--- src/rtl/inst_encoder_fifo_if.sv ---
// Handshake bundle for inst_encoder_fifo: field input side, encoded-word output
// side, plus flush and status. The slave modport is the encoder's view.
interface inst_encoder_fifo_if #(
  parameter int DEPTH = 4,
  parameter int CNT_W = 16
);
  localparam int LVL_W = $clog2(DEPTH) + 1;

  logic             flush;
  logic             in_valid;
  logic             in_ready;
  logic [2:0]       in_op;
  logic [3:0]       in_ra;
  logic [3:0]       in_rb;
  logic [31:0]      in_imm;
  logic [38:0]      inst;
  logic             inst_valid;
  logic             inst_ready;
  logic [LVL_W-1:0] level;
  logic [CNT_W-1:0] issue_count;

  modport slave (
    input  flush, in_valid, in_op, in_ra, in_rb, in_imm, inst_ready,
    output in_ready, inst, inst_valid, level, issue_count
  );

  modport master (
    output flush, in_valid, in_op, in_ra, in_rb, in_imm, inst_ready,
    input  in_ready, inst, inst_valid, level, issue_count
  );
endinterface

--- src/rtl/inst_encoder_fifo.sv ---
// Packs instruction fields into the 39-bit decoder word and buffers them in a
// DEPTH-entry FIFO; counts words handed to the core.
module inst_encoder_fifo #(
  parameter int DEPTH = 4,
  parameter int CNT_W = 16
) (
  input  logic                  clk,
  input  logic                  rst_n,
  inst_encoder_fifo_if.slave    bus
);
  localparam int AW    = $clog2(DEPTH);
  localparam int LVL_W = AW + 1;

  logic [38:0]      r_mem [DEPTH];
  logic [AW-1:0]    r_wr_ptr;
  logic [AW-1:0]    r_rd_ptr;
  logic [LVL_W-1:0] r_level;
  logic [CNT_W-1:0] r_issue_count;

  logic [38:0]      w_enc;
  logic             w_in_ready;
  logic             w_inst_valid;
  logic             w_push;
  logic             w_pop;

  // Opcode selects which fields are carried; unused fields are forced to zero.
  always_comb begin
    w_enc = '0;
    case (bus.in_op)
      3'b000:  w_enc = '0;
      3'b001:  w_enc = {bus.in_op, bus.in_ra, bus.in_imm};
      3'b010:  w_enc = {bus.in_op, bus.in_rb, bus.in_imm};
      default: w_enc = {bus.in_op, bus.in_ra, bus.in_rb, 28'b0};
    endcase
  end

  assign w_in_ready   = (r_level != LVL_W'(DEPTH));
  assign w_inst_valid = (r_level != '0);
  assign w_push       = bus.in_valid && w_in_ready;
  assign w_pop        = w_inst_valid && bus.inst_ready;

  always_ff @(posedge clk) begin
    if (!rst_n) begin
      r_wr_ptr      <= '0;
      r_rd_ptr      <= '0;
      r_level       <= '0;
      r_issue_count <= '0;
    end else if (bus.flush) begin
      r_wr_ptr <= '0;
      r_rd_ptr <= '0;
      r_level  <= '0;
    end else begin
      if (w_push) begin
        r_wr_ptr <= r_wr_ptr + 1'b1;
      end
      if (w_pop) begin
        r_rd_ptr      <= r_rd_ptr + 1'b1;
        r_issue_count <= r_issue_count + 1'b1;
      end
      if (w_push && !w_pop) begin
        r_level <= r_level + 1'b1;
      end else if (w_pop && !w_push) begin
        r_level <= r_level - 1'b1;
      end
    end
  end

  // Storage needs no reset: an entry is only visible once level covers it.
  always_ff @(posedge clk) begin
    if (rst_n && !bus.flush && w_push) begin
      r_mem[r_wr_ptr] <= w_enc;
    end
  end

  assign bus.in_ready    = w_in_ready;
  assign bus.inst_valid  = w_inst_valid;
  assign bus.inst        = w_inst_valid ? r_mem[r_rd_ptr] : '0;
  assign bus.level       = r_level;
  assign bus.issue_count = r_issue_count;
endmodule

--- src/flat_wrapper.sv ---
// flat-port wrapper written by rule: the top's interface ports become plain ports
module inst_encoder_fifo_flat 
#(
  parameter int DEPTH = 4,
  parameter int CNT_W = 16
)
  (clk, rst_n, bus_flush, bus_in_valid, bus_in_op, bus_in_ra, bus_in_rb, bus_in_imm, bus_inst_ready, bus_in_ready, bus_inst, bus_inst_valid, bus_level, bus_issue_count);
  inst_encoder_fifo_if #(.DEPTH(DEPTH), .CNT_W(CNT_W)) bus_i ();
  input  logic clk;
  input  logic rst_n;
  input wire logic [$bits(bus_i.flush)-1:0] bus_flush;
  input wire logic [$bits(bus_i.in_valid)-1:0] bus_in_valid;
  input wire logic [$bits(bus_i.in_op)-1:0] bus_in_op;
  input wire logic [$bits(bus_i.in_ra)-1:0] bus_in_ra;
  input wire logic [$bits(bus_i.in_rb)-1:0] bus_in_rb;
  input wire logic [$bits(bus_i.in_imm)-1:0] bus_in_imm;
  input wire logic [$bits(bus_i.inst_ready)-1:0] bus_inst_ready;
  output wire logic [$bits(bus_i.in_ready)-1:0] bus_in_ready;
  output wire logic [$bits(bus_i.inst)-1:0] bus_inst;
  output wire logic [$bits(bus_i.inst_valid)-1:0] bus_inst_valid;
  output wire logic [$bits(bus_i.level)-1:0] bus_level;
  output wire logic [$bits(bus_i.issue_count)-1:0] bus_issue_count;
  assign bus_i.flush = bus_flush;
  assign bus_i.in_valid = bus_in_valid;
  assign bus_i.in_op = bus_in_op;
  assign bus_i.in_ra = bus_in_ra;
  assign bus_i.in_rb = bus_in_rb;
  assign bus_i.in_imm = bus_in_imm;
  assign bus_i.inst_ready = bus_inst_ready;
  assign bus_in_ready = bus_i.in_ready;
  assign bus_inst = bus_i.inst;
  assign bus_inst_valid = bus_i.inst_valid;
  assign bus_level = bus_i.level;
  assign bus_issue_count = bus_i.issue_count;
  inst_encoder_fifo #(.DEPTH(DEPTH), .CNT_W(CNT_W)) u_core (.clk(clk), .rst_n(rst_n), .bus(bus_i));
endmodule
--- config.mk ---
export PLATFORM = ihp-sg13g2
export DESIGN_NAME = inst_encoder_fifo_flat
export DESIGN_NICKNAME = d
export VERILOG_FILES = /design/src/rtl/inst_encoder_fifo_if.sv /design/src/rtl/inst_encoder_fifo.sv /design/src/flat_wrapper.sv
export SDC_FILE = /design/constraint.sdc
export NUM_CORES = 1
export LEC_CHECK = 0
export ABC_AREA = 0
export BUFFER_PORTS_ARGS = -buffer_cell sg13g2_buf_2
export CORE_MARGIN = 24
export CORE_UTILIZATION = 52
export CTS_BUF_LIST = sg13g2_buf_8 sg13g2_buf_16
export DETAILED_ROUTE_END_ITERATION = 8
export PLACE_DENSITY = 0.78
export SYNTH_ARGS = -nofsm -noshare
export SYNTH_HDL_FRONTEND = slang
export SYNTH_SLANG_ARGS = --single-unit
--- constraint.sdc ---
create_clock -name clk -period 1 [get_ports clk]
set_input_delay 0 -clock clk [delete_from_list [all_inputs] [get_ports clk]]
set_output_delay 0 -clock clk [all_outputs]
set_load 0.02 [all_outputs]
==> metrics.cfg, run 1 <==
[clock_tree]
path_clk_slew_ns=0.03
htreeDepth=5
cts_buffers=49
cts-root-buf=buf_8
clkLatencyLatePin_ns=0.39
cts_max_path_buffers=3
cts_tree=done
cts.sinks=181

[place]
dp_hpwl_um=22500
port_buffers=107
gp_congestion=0.5425
dpl_cell_area_um2=18680

[drt]
wl_per_cell_um=33.63
drtIter0Drc=634
detailroute.via_count=7903
viasPerCell=6.165
drc_errors=0
dr.pass1.iters=5
ant_nets=0
drt_wl_total_um=43110

[timing]
finClkSkew_ns=0.02172
final.setup.tns_ns=-43.15
fmax_mhz=755.7
setup-violations-final=215
worst_pin_slew_ns=0.4205
rsz0062_at_grt=yes
finalHoldViolations=0
setup_ws_ns=-0.3233
timing.final.crit_share_pct=132.3
drv_slew=0
maxSlewHeadroom_pct=83.23
period_needed_ns=1.323
drv_fanout=1

[floorplanning]
die_w_um=220.6
taps=0
io-pin-count=108
die_h_um=220.6
core_area_um2=29310
start_util_pct=52.84
die_area_um2=48660
rows=45

[critical_path]
rrSetupSlack_ns=-0.32
arrival_ns=1.57
r2r_cells=9
worstSetupPathType=flop to flop
cp-start-kind=flop
cp-end-kind=flop
required_ns=1.24
rr_endpoint=u_core.r_mem[0][6]$_DFFE_PP_
crit_fanout=7
reg2reg_from=u_core.bus.level[2]$_SDFFE_PP0P_

[global_routing]
antenna_found_initial=0
first_global_vias=7580
grt.busiest_layer=Metal2
track_usage_pct=9.855
metal2_usage_pct=26.06
grt_max_degree=17
use_metal4_pct=0.3459
grt_pass1_wl_um=54890
grt.overflow.total=0
use_metal3_pct=14.34

[logic_synthesis]
ys_types=32
synth.largest_area_cell=dfrbpq_1
yosys-top-cells-area=dfrbpq_1 (57%), mux4_1 (9.6%), o21ai_1 (8.7%), nand2_1 (8.6%), and2_1 (3.2%)
netlist_instances=780
ys_seq_area_share_pct=57.25
synth_area_um2=15490
postSynthAreaPerCell_um2=19.86
synth_warnings=1
synth_ff_type=dfrbpq_1
ys_ff_latch=181
synth_top_area_share_pct=57.25

[worst_hold_path]
worst_hold_path_type=input pin to flop
hp-start=bus_inst_ready
min_path_cells=5
whs_endpoint=u_core.r_rd_ptr[1]$_SDFFE_PP0P_

[flow_run]
max-cap-violations=0

[status]
status=finished, violations left
violations=max-fanout violations, negative setup slack

[layout]
nNetsFinal=1321
fin_area_um2=24450
layout-drive-gt1-share_pct=31.44
layout_commonest_cell=tiehi
final_cell_mix=tiehi (181), dfrbpq_1 (168), o21ai_1 (148), buf_8 (98), nand2_1 (96)
n_antenna_cell=0
area_growth_pct=57.90

[power_and_ir_drop]
power_leakage_uw=0.6019
powerDensity_nw_per_um2=802.6
ir_drop_mv=14.38

## critical path, cell delays in order (launching register included)
cell	delay [ns]
dfrbpq_2	0.19
buf_1	0.07
nor2b_2	0.13
a21o_1	0.18
or4_1	0.20
buf_8	0.16
buf_8	0.09
buf_1	0.07
nand2_2	0.05
o21ai_1	0.06
## where the power goes
part	switching, uW	internal, uW
clock network	2530	4790
registers	248	10500
logic	761	835
## kinds of logic after synthesis
| logic type | Yosys count | share of synthesized area (%) |
|---|---|---|
| simple gates | 289 | 15.01 |
| flops | 181 | 57.25 |
| compound gates | 167 | 10.02 |
| buf+inv | 72 | 4.991 |
| mux | 47 | 10.53 |
| xor+xnor | 23 | 2.156 |
| other cells | 1 | 0.04686 |
## metrics by stage
stage	util, %	instances	hold slack [ns]	power (uW)	worst slack [ns]
2_1_floorplan	-	960	0.1456	11450	-0.09746
3_3_place_gp	63.69	1136	0.2432	11740	-0.07108
3_5_place_dp	63.71	1137	0.2459	11790	-0.1690
4_1_cts	78.90	1271	0.05234	19120	-0.2510
5_1_grt	83.43	1282	0.07321	20070	-0.3689
6_report	83.43	1282	0.1006	19630	-0.3233
## synth_stat cells, types with 6 or more instances
| library cell | number |
|---|---|
| xnor2_1 | 14 |
| a22oi_1 | 6 |
| nand4_1 | 7 |
| mux4_1 | 39 |
| inv_1 | 9 |
| nand2_1 | 184 |
| buf_4 | 11 |
| and2_1 | 55 |
| buf_1 | 13 |
| buf_2 | 31 |
| dfrbpq_1 | 181 |
| nor2b_1 | 8 |
| xor2_1 | 9 |
| o21ai_1 | 148 |
| nor2_1 | 14 |
| a21oi_1 | 8 |
| mux2_1 | 8 |
| buf_8 | 8 |
## layer usage
| layer | up-vias | wire length [um] |
|---|---|---|
| Metal1 | 3688 | - |
| Metal2 | 3832 | 24240 |
| Metal3 | 379 | 16310 |
| Metal4 | 4 | 2526 |
| Metal5 | - | 42 |
## worst max path at each step
stage	startpoint	to	slack (ns)	cells past startpoint
3_3_place_gp	u_core.bus.level[2]$_SDFFE_PP0P_	u_core.r_mem[0][38]$_DFFE_PP_	-0.07	6
6_report	u_core.bus.level[2]$_SDFFE_PP0P_	u_core.r_mem[0][6]$_DFFE_PP_	-0.32	9
4_1_cts	flop	bus_inst[37]	-0.25	5
5_1_grt	flop	bus_inst[10]	-0.37	6
2_1_floorplan	u_core.bus.level[0]$_SDFFE_PP0P_	u_core.r_mem[0][28]$_DFFE_PP_	-0.1	8
3_5_place_dp	u_core.bus.level[2]$_SDFFE_PP0P_	u_core.r_mem[3][10]$_DFFE_PP_	-0.17	7
## layout make-up
class,count,area [um2]
clock buffers,49,1504
clock inverters,11,59.88
fillers,838,4857
inverters,9,52.62
multi-input cells,526,6214
flip-flops and latches,181,8891
tie cells,181,1314
repair buffers,325,6419
## repair_timing
item,4_1_cts,5_1_grt
setup endpoints to repair,200,219
hold endpoints to repair,157,0
gates resized for setup,194,131
pin swaps,19,33
setup buffers,30,20
hold buffers,45,0
## sequential cells by signal, indices dropped and copies added (netlist names), named ones only
| signal | flops |
|---|---|
| u_core.r_rd_ptr | 2 |
| u_core.bus.issue_count | 16 |
| u_core.r_mem | 156 |
| u_core.bus.level | 3 |
| u_core.r_wr_ptr | 2 |
(Power assumes the default switching activity.)
==> inputs of run 2 (changes only) <==
--- a/config.mk
+++ b/config.mk
@@ -10,7 +10,9 @@
 export CORE_MARGIN = 24
 export CORE_UTILIZATION = 52
 export CTS_BUF_LIST = sg13g2_buf_8 sg13g2_buf_16
+export CTS_CLUSTER_DIAMETER = 80
 export DETAILED_ROUTE_END_ITERATION = 8
+export GPL_TIMING_DRIVEN = 0
 export PLACE_DENSITY = 0.78
 export SYNTH_ARGS = -nofsm -noshare
 export SYNTH_HDL_FRONTEND = slang
==> run 2 against run 1 <==
The flow still finishes with violations (max-fanout violations, negative setup slack); non-clock buffer count is 43 higher; sequential share of layout area shrank 1.9 points; flip-flop and latch count did not move; clock power increased by 2%; maximum frequency shrank 13%; highest routed layer unchanged; largest cell class unchanged; first-iteration DRC count rose by 47%; clock skew down 0.013 ns.
==> metrics.cfg, run 2 (synthesized netlist as in run 1, its figures left out) <==
[timing]
setup_ws_ns=-0.5288
rsz0062_at_grt=yes
finalHoldViolations=0
drv_fanout=1
timing.final.crit_share_pct=152.9
finClkSkew_ns=0.008676
fin_hold_ws_ns=0.03055
maxSlewHeadroom_pct=81.86
period_needed_ns=1.529
worst_pin_slew_ns=0.4549
fmax_mhz=654.1
drv_slew=0
setup-violations-final=218

[worst_hold_path]
min_path_cells=5
hp-start=bus_inst_ready
worst_hold_path_type=input pin to flop
whs_endpoint=u_core.bus.issue_count[1]$_SDFFE_PN0P_

[layout]
area_growth_pct=66.45
final_util_pct=87.95
final_cell_mix=tiehi (181), dfrbpq_1 (168), o21ai_1 (148), nand2_1 (109), buf_8 (104)
largest_reg_flops=156
top_register=u_core.r_mem
layout-drive-gt1-share_pct=31.85
fin_area_um2=25780
nNetsFinal=1364
n_antenna_cell=0
layout_commonest_cell=tiehi

[status]
status=finished, violations left
violations=max-fanout violations, negative setup slack

[critical_path]
required_ns=1.21
slowest_stage=or4_1
crit_top_cell=buf_16
cp-end-kind=flop
crit_fanout=8
cp-start-kind=flop
crit_path_max_incr_delay_ns=0.24
reg2reg_from=u_core.bus.level[2]$_SDFFE_PP0P_
rrSetupSlack_ns=-0.53
arrival_ns=1.74
cp_cell_sequence=nor2b_2 > a21o_1 > buf_2 > or4_1 > buf_8 > buf_16 > buf_16 > buf_16 > buf_16 > o21ai_1
worstSetupPathType=flop to flop
rr_endpoint=u_core.r_mem[2][33]$_DFFE_PP_
r2r_cells=10

[drt]
ant_nets=0
drc_errors=0
drtIter0Drc=931
wl_per_cell_um=40.28
drt_wl_total_um=53380
dr.pass1.iters=5
detailroute.via_count=8881
viasPerCell=6.703

[clock_tree]
htreeDepth=5
cts_buffers=49
clkLatencyLatePin_ns=0.38
cts.sinks=181
cts_max_path_buffers=3
path_clk_slew_ns=0.03
cts_tree=done
cts-root-buf=buf_8

[place]
gp_congestion=0.5440
dp_hpwl_um=25230
place_ws_ns=-1.005
port_buffers=103
dpl_cell_area_um2=18890

[floorplanning]
core_area_um2=29310
io-pin-count=108
die_h_um=220.6
start_util_pct=52.84
die_w_um=220.6
taps=0
rows=45
die_area_um2=48660

[global_routing]
grt_pass1_wl_um=68690
antenna_found_initial=0
grt_max_degree=17
track_usage_pct=12.79
first_global_vias=8338
grt.overflow.total=0

[power_and_ir_drop]
ir_drop_mv=14.80
powerDensity_nw_per_um2=774.1
power_leakage_uw=0.5567
finalPower_uw=19950

[flow_run]
max-cap-violations=0

run 2: cell count changes in the layout (fill, tap and decap cells not counted), sizes merged:
cell / change
dlygate4sd3: +5
buf: +38
run 2: through the flow:
step	TNS, ns	cells
2_1_floorplan	-6.544	960
3_3_place_gp	-26.80	1063
3_5_place_dp	-121.45	1117
4_1_cts	-60.31	1304
5_1_grt	-87.33	1325
6_report	-76.35	1325
run 2: critical path: cells and delay by family (launching register included):
kind | cells | cell delay [ns]
AOI/OAI and AO/OA | 2 | 0.31
buffers and inverters | 6 | 0.52
DFF | 1 | 0.20
and+or+nand+nor | 2 | 0.34
run 2: worst max-delay path by stage:
stage | cells past startpoint | startpoint | endpoint | slack, ns
floorplan | 8 | u_core.bus.level[0]$_SDFFE_PP0P_ | u_core.r_mem[0][28]$_DFFE_PP_ | -0.1
global placement | 5 | flop | bus_inst[32] | -0.28
detailed placement | 13 | rst_n | u_core.r_mem[0][12]$_DFFE_PP_ | -1.01
CTS | 10 | u_core.bus.level[0]$_SDFFE_PP0P_ | u_core.r_mem[0][17]$_DFFE_PP_ | -0.36
global route | 10 | u_core.bus.level[2]$_SDFFE_PP0P_ | u_core.r_mem[2][33]$_DFFE_PP_ | -0.56
finish | 10 | u_core.bus.level[2]$_SDFFE_PP0P_ | u_core.r_mem[2][33]$_DFFE_PP_ | -0.53
run 2: timing repair:
action,4_1_cts,5_1_grt
gates resized for setup,322,103
hold endpoints to repair,162,0
setup buffers,82,61
setup endpoints to repair,215,219
hold buffers,50,0
pin swaps,40,38
run 2: cell type report:
type	count	area, um2
Inverter	9	56.25
Clock inverter	11	59.88
Clock buffer	49	1504
Timing Repair Buffer	313	6127
Multi-Input combinational cell	526	6167
Buffer	55	1660
Sequential cell	181	8891
Fill cell	723	3533
Tie cell	181	1314
run 2: where the power goes:
part	total [uW]	internal (uW)	switching, uW
registers	10700	10500	242
logic	1790	936	848
clock network	7470	4790	2680
run 2: metal layers:
layer / vias up / track usage (%) / routed length [um]
Metal1: 3779 / - / -
Metal4: 18 / 1.984 / 6597
Metal5: - / 0 / 101
Metal3: 733 / 16.87 / 19570
Metal2: 4351 / 34.53 / 27110
==> inputs of run 3 (changes only) <==
==> constraint.sdc (replaced) <==
create_clock -name clk -period 1.4 [get_ports clk]
set_input_delay 0 -clock clk [delete_from_list [all_inputs] [get_ports clk]]
set_output_delay 0 -clock clk [all_outputs]
set_load 0.02 [all_outputs]
==> run 3 against run 2 <==
The run ends with max-fanout violations unresolved; maximum frequency up 11%; clock-buffer cell count unchanged; global-route usage down 3.1 points; critical path type unchanged; register-to-register slack better by 0.56 ns; non-clock buffer count down 76; clock skew down 0.0038 ns; first-iteration DRC count down 50%; via count down 17%; design area down 17%; wire length down 29%; final cell count down 5.7%; combinational power down 48%.
==> metrics.cfg, run 3 (synthesized netlist as in run 1, its figures left out) <==
[clock_tree]
path_clk_slew_ns=0.03
cts.sinks=181
clkLatencyLatePin_ns=0.37
cts-root-buf=buf_8
cts_tree=done
cts_buffers=49
htreeDepth=5
cts_max_path_buffers=3

[critical_path]
worstSetupPathType=flop to flop
slowest_stage=dfrbpq_2
required_ns=1.62
crit_family=buffers and inverters
timing.critical_path.buf_inv=6
arrival_ns=1.60
crit_path_max_incr_delay_ns=0.19
cp_cell_sequence=buf_8 > nor2b_2 > buf_1 > a21oi_2 > nand4_1 > buf_2 > buf_1 > buf_2 > buf_4 > nand2_1 > o21ai_1
crit_fanout=8
cp-end-kind=flop
cp-start-kind=flop

[layout]
n_antenna_cell=0
largest_reg_flops=156
layout-drive-gt1-share_pct=21.22
regArea_um2=8876
fillCellCount=1179
instances_no_fill=1249
final_cell_mix=nand2_1 (183), tiehi (181), dfrbpq_1 (176), o21ai_1 (148), buf_2 (135)
nNetsFinal=1288
top_register=u_core.r_mem
layout_commonest_cell=nand2_1
area_growth_pct=38.36
multi_input_area_um2=5861

[drt]
detailroute.via_count=7405
viasPerCell=5.929
wl_per_cell_um=30.26
drc_errors=0
drt_wl_total_um=37800
dr.pass1.iters=4
drtIter0Drc=468
ant_nets=0

[timing]
worst_pin_slew_ns=0.4030
finalHoldViolations=0
period_needed_ns=1.374
maxSlewHeadroom_pct=83.93
final.setup.tns_ns=0
rsz0062_at_grt=yes
finClkSkew_ns=0.004843
setup-violations-final=0
fmax_mhz=728.0
drv_fanout=1
timing.final.crit_share_pct=98.11
drv_slew=0

[floorplanning]
start_util_pct=52.84
io-pin-count=108
taps=0
die_area_um2=48660
die_w_um=220.6
core_area_um2=29310
rows=45
die_h_um=220.6

[place]
place_inst=1117
port_buffers=103
gp_congestion=0.5266
dp_hpwl_um=25100

[global_routing]
grt_max_degree=17
antenna_found_initial=0
use_metal4_pct=0.1274
grt_pass1_wl_um=53100
track_usage_pct=9.658
grt.busiest_layer=Metal2
first_global_vias=7327
metal2_usage_pct=25.51
grt.overflow.total=0
use_metal3_pct=14.25

[power_and_ir_drop]
ir_drop_mv=10.20
powerDensity_nw_per_um2=637.7
power_leakage_uw=0.6805

[status]
status=finished, violations left
violations=max-fanout violations

[worst_hold_path]
worst_hold_path_type=input pin to flop

[flow_run]
max-cap-violations=0

[run 3: cell count changes in the layout (fill, tap and decap cells not counted), moves of 4 or more]
cell	before	now
dfrbpq_2	13	5
and2_1	42	51
nand2_2	75	1
buf_4	7	22
and2_2	13	4
dfrbpq_1	168	176
nor2_2	4	0
buf_2	97	135
buf_8	104	72
buf_1	57	43
buf_16	102	20
nor2_1	10	14
nand2_1	109	183
[run 3: metal layers]
layer   routed length [um]  part of all wire, %  vias to the layer above
Metal5                  18                0.048                        -
Metal4                2105                  5.6                        2
Metal3               15440                   41                      289
Metal2               20240                   54                     3500
Metal1                   -                    -                     3614
[run 3: worst paths after layout]
path	startpoint	end	slack (ns)	cells after the start
max	u_core.bus.level[0]$_SDFFE_PP0P_	u_core.r_mem[1][35]$_DFFE_PP_	0.03	11
min	bus_in_rb[3]	u_core.r_mem[2][31]$_DFFE_PP_	0.03	3
max reg2reg	u_core.bus.level[0]$_SDFFE_PP0P_	u_core.r_mem[1][35]$_DFFE_PP_	0.03	11
min reg2reg	u_core.r_mem[1][30]$_DFFE_PP_	u_core.r_mem[1][30]$_DFFE_PP_	0.28	2
[run 3: timing repair]
| item | in CTS | in global routing |
|---|---|---|
| setup endpoints to repair | 181 | 156 |
| endpoints found under the hold margin | 165 | 0 |
| setup buffers | 12 | 17 |
| hold buffers | 49 | 0 |
| pin swaps | 6 | 12 |
| resized for setup | 76 | 62 |
[run 3: cell type report]
cell class                      instances  share of cell area [%]
Sequential cell                       181                   41.42
Multi-Input combinational cell        526                   27.35
Timing Repair Buffer                  231                   13.38
Clock buffer                           49                   7.019
Tie cell                              181                   6.130
Buffer                                 61                   4.157
Clock inverter                         11                  0.2794
Inverter                                9                  0.2625
[run 3: worst register-to-register path: cells and delay by family, from the launching register on]
family                 cells  stage delay (ns)
AO/OA/AOI/OAI              2             0.14
buffers and inverters      6             0.65
flip-flops                 1             0.19
AND/OR/NAND/NOR            3             0.25
[run 3: metrics by stage]
stage / hold slack [ns] / worst slack (ns) / cell area, um2 / total power [uW] / utilization, %
after floorplan: 0.1456 / 0.1891 / 16790 / 8132 / -
after global placement: 0.2265 / 0.08429 / 17730 / 8331 / 60.48
after detailed placement: 0.1839 / -0.5234 / 18120 / 8387 / 61.82
after CTS: 0.004881 / 0.0005709 / 20910 / 13550 / 71.33
after global routing: 0.01247 / -0.08285 / 21430 / 13980 / 73.10
final: 0.02536 / 0.02646 / 21430 / 13670 / 73.10
[run 3: power by group]
| part | total, uW | switching, uW | internal [uW] |
|---|---|---|---|
| Combinational | 927 | 463 | 465 |
| Sequential | 7600 | 127 | 7470 |
| Clock | 5140 | 1720 | 3410 |
